[config.mk]
export PLATFORM = asap7
export DESIGN_NAME = mc_datapath_core_flat
export DESIGN_NICKNAME = d
export VERILOG_FILES = /design/src/rtl/mc_datapath_core_if.sv /design/src/rtl/mc_datapath_core.sv /design/src/flat_wrapper.sv
export SDC_FILE = /design/constraint.sdc
export NUM_CORES = 2
export LEC_CHECK = 0
export CAP_MARGIN = 20
export CORE_MARGIN = 1
export CORE_UTILIZATION = 25
export CORNER = WC
export CTS_BUF_LIST = BUFx16f_ASAP7_75t_R
export DETAILED_ROUTE_END_ITERATION = 10
export DONT_BUFFER_PORTS = 1
export PLACE_DENSITY = 0.45
export SYNTH_ARGS = -nofsm -noshare
export SYNTH_HDL_FRONTEND = slang
export SYNTH_SLANG_ARGS = --single-unit
[constraint.sdc]
# times in ps, capacitances in fF
create_clock -name clk -period 2130 [get_ports clk]
set_input_delay 532.5 -clock clk [delete_from_list [all_inputs] [get_ports clk]]
set_output_delay 532.5 -clock clk [all_outputs]
set_load 2 [all_outputs]
[src/rtl/mc_datapath_core_if.sv]
// Control, memory/IO bus and status signals between a multi-cycle controller
// and the mc_datapath_core datapath.
interface mc_datapath_core_if;
    logic        MIO_ready;
    logic        IorD;
    logic        IRWrite;
    logic        RegWrite;
    logic        PCWrite;
    logic        PCWriteCond;
    logic        Beq;
    logic        data2Mem;
    logic [1:0]  RegDst;
    logic [1:0]  ALUSrcA;
    logic [1:0]  ALUSrcB;
    logic [1:0]  PCSource;
    logic [1:0]  MemtoReg;
    logic [3:0]  ALU_operation;
    logic [31:0] data2CPU;
    logic [31:0] PC_Current;
    logic [31:0] Inst_R;
    logic [31:0] data_out;
    logic [31:0] M_addr;
    logic        zero;
    logic        overflow;

    modport master (
        output MIO_ready, IorD, IRWrite, RegWrite, PCWrite, PCWriteCond, Beq, data2Mem,
        output RegDst, ALUSrcA, ALUSrcB, PCSource, MemtoReg, ALU_operation, data2CPU,
        input  PC_Current, Inst_R, data_out, M_addr, zero, overflow
    );

    modport slave (
        input  MIO_ready, IorD, IRWrite, RegWrite, PCWrite, PCWriteCond, Beq, data2Mem,
        input  RegDst, ALUSrcA, ALUSrcB, PCSource, MemtoReg, ALU_operation, data2CPU,
        output PC_Current, Inst_R, data_out, M_addr, zero, overflow
    );
endinterface

[src/rtl/mc_datapath_core.sv]
// Multi-cycle MIPS-style datapath: PC, IR, MDR, 32x32 register file, ALU and
// pipeline-free holding registers, steered entirely by an external controller.
module mc_datapath_core (
    input  logic                clk,
    input  logic                reset,
    mc_datapath_core_if.slave   bus
);
    logic [31:0] regs [32];
    logic [31:0] pc, ir, mdr, alu_out, alu_out2, data_to_cpu;
    logic [4:0]  rs, rt, rd, shamt, wr_addr;
    logic [15:0] imm;
    logic [31:0] sext, off, reg_a, reg_b, wr_data, src_a, src_b, result;
    logic        zero_flag, ovf, pc_en;

    assign rs    = ir[25:21];
    assign rt    = ir[20:16];
    assign rd    = ir[15:11];
    assign shamt = ir[10:6];
    assign imm   = ir[15:0];
    assign sext  = {{16{imm[15]}}, imm};
    assign off   = {sext[29:0], 2'b00};

    assign reg_a = (rs == 5'd0) ? 32'd0 : regs[rs];
    assign reg_b = (rt == 5'd0) ? 32'd0 : regs[rt];

    always_comb begin
        wr_addr = rt;
        wr_data = alu_out;
        src_a   = reg_a;
        src_b   = reg_b;
        case (bus.RegDst)
            2'b00:   wr_addr = rt;
            2'b01:   wr_addr = rd;
            2'b10:   wr_addr = 5'd31;
            default: wr_addr = 5'd0;
        endcase
        case (bus.MemtoReg)
            2'b00:   wr_data = alu_out;
            2'b01:   wr_data = mdr;
            2'b10:   wr_data = {imm, 16'h0000};
            default: wr_data = pc;
        endcase
        case (bus.ALUSrcA)
            2'b00:   src_a = reg_a;
            2'b01:   src_a = pc;
            2'b10:   src_a = data_to_cpu;
            default: src_a = 32'h0;
        endcase
        case (bus.ALUSrcB)
            2'b00:   src_b = reg_b;
            2'b01:   src_b = 32'd4;
            2'b10:   src_b = sext;
            default: src_b = off;
        endcase
    end

    // Overflow is only meaningful for the signed add/subtract opcodes.
    always_comb begin
        result = 32'h0;
        ovf    = 1'b0;
        case (bus.ALU_operation)
            4'b0000: result = src_a & src_b;
            4'b0001: result = src_a | src_b;
            4'b0010: begin
                result = src_a + src_b;
                ovf    = (src_a[31] == src_b[31]) && (result[31] != src_a[31]);
            end
            4'b0011: result = src_a ^ src_b;
            4'b0100: result = ~(src_a | src_b);
            4'b0101: result = src_b >> shamt;
            4'b0110: begin
                result = src_a - src_b;
                ovf    = (src_a[31] != src_b[31]) && (result[31] != src_a[31]);
            end
            4'b0111: result = {31'd0, ($signed(src_a) < $signed(src_b))};
            4'b1000: result = src_b << shamt;
            4'b1001: result = $unsigned($signed(src_b) >>> shamt);
            4'b1010: result = {31'd0, (src_a < src_b)};
            default: result = 32'h0;
        endcase
    end

    assign zero_flag = (result == 32'h0);
    assign pc_en     = bus.PCWrite | (bus.PCWriteCond & (zero_flag == bus.Beq));

    always_ff @(posedge clk or negedge reset) begin
        if (!reset) begin
            for (int i = 0; i < 32; i++) regs[i] <= 32'h0;
            pc          <= 32'h0;
            ir          <= 32'h0;
            mdr         <= 32'h0;
            alu_out     <= 32'h0;
            alu_out2    <= 32'h0;
            data_to_cpu <= 32'h0;
        end else begin
            alu_out     <= result;
            alu_out2    <= alu_out;
            data_to_cpu <= bus.data2CPU;
            if (bus.MIO_ready) mdr <= bus.data2CPU;
            if (bus.IRWrite && bus.MIO_ready) ir <= bus.data2CPU;
            if (bus.RegWrite && (wr_addr != 5'd0)) regs[wr_addr] <= wr_data;
            // Sequential fetch only advances once the memory has delivered the word.
            if (pc_en) begin
                case (bus.PCSource)
                    2'b00:   if (bus.MIO_ready) pc <= result;
                    2'b10:   pc <= {pc[31:28], ir[25:0], 2'b00};
                    default: pc <= alu_out;
                endcase
            end
        end
    end

    assign bus.PC_Current = pc;
    assign bus.Inst_R     = ir;
    assign bus.zero       = zero_flag;
    assign bus.overflow   = ovf;
    assign bus.M_addr     = bus.IorD ? pc : alu_out;
    assign bus.data_out   = bus.data2Mem ? alu_out2 : reg_b;
endmodule

[src/flat_wrapper.sv]
// flat-port wrapper written by rule: the top's interface ports become plain ports
module mc_datapath_core_flat 
  (clk, reset, bus_MIO_ready, bus_IorD, bus_IRWrite, bus_RegWrite, bus_PCWrite, bus_PCWriteCond, bus_Beq, bus_data2Mem, bus_RegDst, bus_ALUSrcA, bus_ALUSrcB, bus_PCSource, bus_MemtoReg, bus_ALU_operation, bus_data2CPU, bus_PC_Current, bus_Inst_R, bus_data_out, bus_M_addr, bus_zero, bus_overflow);
  mc_datapath_core_if bus_i ();
  input  logic clk;
  input  logic reset;
  input wire logic [$bits(bus_i.MIO_ready)-1:0] bus_MIO_ready;
  input wire logic [$bits(bus_i.IorD)-1:0] bus_IorD;
  input wire logic [$bits(bus_i.IRWrite)-1:0] bus_IRWrite;
  input wire logic [$bits(bus_i.RegWrite)-1:0] bus_RegWrite;
  input wire logic [$bits(bus_i.PCWrite)-1:0] bus_PCWrite;
  input wire logic [$bits(bus_i.PCWriteCond)-1:0] bus_PCWriteCond;
  input wire logic [$bits(bus_i.Beq)-1:0] bus_Beq;
  input wire logic [$bits(bus_i.data2Mem)-1:0] bus_data2Mem;
  input wire logic [$bits(bus_i.RegDst)-1:0] bus_RegDst;
  input wire logic [$bits(bus_i.ALUSrcA)-1:0] bus_ALUSrcA;
  input wire logic [$bits(bus_i.ALUSrcB)-1:0] bus_ALUSrcB;
  input wire logic [$bits(bus_i.PCSource)-1:0] bus_PCSource;
  input wire logic [$bits(bus_i.MemtoReg)-1:0] bus_MemtoReg;
  input wire logic [$bits(bus_i.ALU_operation)-1:0] bus_ALU_operation;
  input wire logic [$bits(bus_i.data2CPU)-1:0] bus_data2CPU;
  output wire logic [$bits(bus_i.PC_Current)-1:0] bus_PC_Current;
  output wire logic [$bits(bus_i.Inst_R)-1:0] bus_Inst_R;
  output wire logic [$bits(bus_i.data_out)-1:0] bus_data_out;
  output wire logic [$bits(bus_i.M_addr)-1:0] bus_M_addr;
  output wire logic [$bits(bus_i.zero)-1:0] bus_zero;
  output wire logic [$bits(bus_i.overflow)-1:0] bus_overflow;
  assign bus_i.MIO_ready = bus_MIO_ready;
  assign bus_i.IorD = bus_IorD;
  assign bus_i.IRWrite = bus_IRWrite;
  assign bus_i.RegWrite = bus_RegWrite;
  assign bus_i.PCWrite = bus_PCWrite;
  assign bus_i.PCWriteCond = bus_PCWriteCond;
  assign bus_i.Beq = bus_Beq;
  assign bus_i.data2Mem = bus_data2Mem;
  assign bus_i.RegDst = bus_RegDst;
  assign bus_i.ALUSrcA = bus_ALUSrcA;
  assign bus_i.ALUSrcB = bus_ALUSrcB;
  assign bus_i.PCSource = bus_PCSource;
  assign bus_i.MemtoReg = bus_MemtoReg;
  assign bus_i.ALU_operation = bus_ALU_operation;
  assign bus_i.data2CPU = bus_data2CPU;
  assign bus_PC_Current = bus_i.PC_Current;
  assign bus_Inst_R = bus_i.Inst_R;
  assign bus_data_out = bus_i.data_out;
  assign bus_M_addr = bus_i.M_addr;
  assign bus_zero = bus_i.zero;
  assign bus_overflow = bus_i.overflow;
  mc_datapath_core u_core (.clk(clk), .reset(reset), .bus(bus_i));
endmodule
==> summary.txt <==
Outcome
  – Run status: completed

Floorplanning
  – Core Region: 5046 sq um
  – Die Y: ~73 um
  – # IOs: 186
  – Standard-cell row count: approximately 260
  – Die W: roughly 73 um
  – Initial core utilization: between 20 and 30%
  – Die area: 5345 sq um

Worst setup path
  – Kind of critical path: flop to primary output
  – CP max FO: 36
  – Critical Path RT: about 1600 ps
  – CP Capture Type: primary output
  – Worst Reg-to-Reg Cells: 29
  – Critical Path AT: roughly 1600 ps
  – CP Launch Type: flop

Placement
  – Placed Instances: approximately 11k
  – Dpl hpwl: just over 40,000 um
  – I/O Buffers: 0
  – Area after DPL: around 1300 sq um
  – Dpl ws: ~80 ps
  – RePlAce Congestion: roughly 0.69

Global route
  – Total GRT Usage: 12.38%
  – Largest net degree at the start of global routing: between 90 and 100
  – First-pass GRT wire length: between 70,000 and 80,000 um
  – GRT overflow: 0
  – Vias in the first global route: a little under 90k

STA
  – TNS Setup: 0 ps
  – Fmax: between 400 and 500 MHz
  – Setup violators final: 0
  – Post-route setup slack: roughly 23 ps
  – Worst hold slack: approximately 67 ps
  – Fin crit share: between 90% and 100%
  – Worst-margin pin slew: roughly 310 ps
  – Final Critical Period: about 2100 ps
  – Final setup skew: 27.01 ps
  – Slew HR: around 2.0%
  – Unrepaired setup endpoints after global routing: false
  – Pins Over Slew Limit: 0
  – Final Hold Fails: 0

Job
  – Max-cap violations: 0

Finish
  – Multi-input logic area: 712.8 sq um
  – Register area: between 400 and 500 sq um
  – Antenna Cells: 0
  – Post-route design area: approximately 1300 sq um
  – Layout cell share with drive strength beyond 1: 32.06%
  – Commonest non-fill, non-tap cell in the layout: NAND2x1
  – Area grow syn2layout: 5.932%
  – Post-route non-filler standard cell count: 11.38k
  – Fill count: 22.30k
  – Most frequent cells in the layout: 1,405 x NAND2x1, 1,231 x AO21x1, 1,205 x OA21x2
  – Final Net Count: 10.59k

Clock tree
  – CTS root buf: BUFx16f
  – TritonCTS clock tree: done
  – H-tree lvl count: 3
  – Maximum clock path buffer count: 4
  – Clock slew at reported path FFs: approximately 23 ps
  – Total CTS buffers: between 80 and 90
  – Clk Latency, worst-skew pair: between 150 and 200 ps
  – Number of clock sinks: roughly 1.2k
  – Post-CTS Hold Buffers: 0

Detailed routing
  – Drt wl/cell: about 5.1 um
  – Post-route ant nets: 0
  – WL final: 58,080 um
  – Via count: 110.0k
  – First-iteration detailed-routing DRC count: about 3.0k
  – DRC Markers: 0
  – Vias per cell: 9.663
  – Pre-antenna DRT Iters: 6

Synthesis
  – Distinct cells, synth: 52
  – Seq/Total Area, Yosys: 35.50%
  – Yosys warnings: 1
  – Post-Synthesis Cells: 9,787
  – Synthesized flop and latch total: 1,184
  – Cell area after synthesis: between 1000 and 1500 sq um
  – Mean post-synth cell area: about 0.13 sq um
  – Ys flop type: DFFASRHQNx1
  – Fraction of registers with async set/reset: 100.0%

Power and ir drop
  – Pleak: between 10,000 and 15,000 nW
  – Worst vdd ir: 0.0008187 V
  – Pwr Density: about 2100 nW/um^2

Hold path
  – Hold depth: 1
  – HP Class: flop to flop
## worst max-delay path, stage by stage, from the launching register on
cell	delay, ps
DFFASRHQNx1	117
BUFx2	51
BUFx6f	60
AND2x2	49
BUFx3	86
AO221x1	77
AO221x1	60
AND4x1	78
OR2x2	62
XNOR2x2	76
OA211x2	68
OAI21x1	36
AND3x1	58
OR4x1	40
AO21x1	47
NAND2x1	22
AO21x1	34
AO21x1	42
FAx1	70
OAI21x1	24
OR3x1	51
AO211x2	35
AO21x1	41
NOR3x1	19
AND4x1	72
## state kept, by name, indices dropped and copies added (netlist names)
signal and cells:
u_core.bus.Inst_R 32, u_core.alu_out 32, u_core.bus.PC_Current 32, u_core.alu_out2 32
u_core.data_to_cpu 32, u_core.mdr 32, u_core.regs 992
## final timing paths
kind                                             end  slack [ps]                  start
hold / removal                   u_core.alu_out2[30]          67     u_core.alu_out[30]
hold reg to reg                  u_core.alu_out2[30]          67     u_core.alu_out[30]
setup / recovery                            bus_zero          23  u_core.bus.Inst_R[16]
setup reg to reg           u_core.bus.PC_Current[15]         325  u_core.bus.Inst_R[16]
max in group asynchronous              u_core.mdr[9]        1178                  reset
min in group asynchronous           u_core.regs[348]         373                  reset
## cells in the mapped netlist, drive strengths merged (127+ instances only)
library cell  number  share of area, %
OA211            638               5.9
OA21            1205               9.7
AO221            160               1.8
NAND2           1407               9.7
NOR2             291               2.0
INV              685               2.4
DFFASRHQN       1184                36
AND3             127              0.88
AO21            1264               8.7
AND2             603               4.2
AOI221           127               2.1
OR3              284               2.0
BUF              950               5.8
## repair_timing
item	4_1_cts	5_1_grt
pin swaps	0	1
endpoints found under the hold margin	0	0
setup endpoints to repair	1	1
gates cloned	0	0
gates resized for setup	1	17
setup buffers	4	2
## power by group
part           internal, mW  switching, mW  leakage [nW]  total [mW]
sequential            0.824          0.188          3070        1.01
clock                 0.225          0.214           671       0.439
combinational         0.708          0.697          8760        1.41
## layer usage
metal  wire (um)  vias to the layer above  part of all wire (%)  global-route usage, %
M5          2733                       21                   4.7                  3.629
M7            11                        -                 0.019                      0
M2         19640                    65090                    34                  26.15
M6            29                        4                 0.050                0.04010
M3         27230                     9551                    47                  24.57
M1             -                    34350                     -                      -
M4          8437                      970                    15                  6.306
## final cells by class
| class | count | area share (%) |
|---|---|---|
| clock buffer | 86 | 2.060 |
| clock inverter | 59 | 0.3527 |
| inverter | 685 | 2.285 |
| multi-input combinational | 6967 | 53.22 |
| sequential | 1184 | 33.51 |
| tap | 791 | 1.722 |
| tie | 1184 | 3.867 |
| timing repair buffer | 426 | 2.975 |
## cells by family (layout without fill, tap and decap cells)
| family | after synthesis | after routing | share of synthesized area [%] |
|---|---|---|---|
| compound gates | 3933 | 3933 | 34.45 |
| xor+xnor | 81 | 81 | 1.029 |
| fa+ha+maj | 47 | 47 | 0.5051 |
| buf+inv | 1635 | 1256 | 8.158 |
| flops | 1184 | 1184 | 35.50 |
| other cells | 1 | 1184 | 0.003460 |
| simple gates | 2906 | 2906 | 20.36 |
## through the flow
step / util (%) / total power [mW]
floorplan: - / 2.147
global placement: 25.87 / 2.400
detailed placement: 25.87 / 2.406
CTS: 26.52 / 2.844
global route: 26.54 / 2.943
finish: 26.54 / 2.867
No activity file was read; power rests on OpenSTA's default activity.
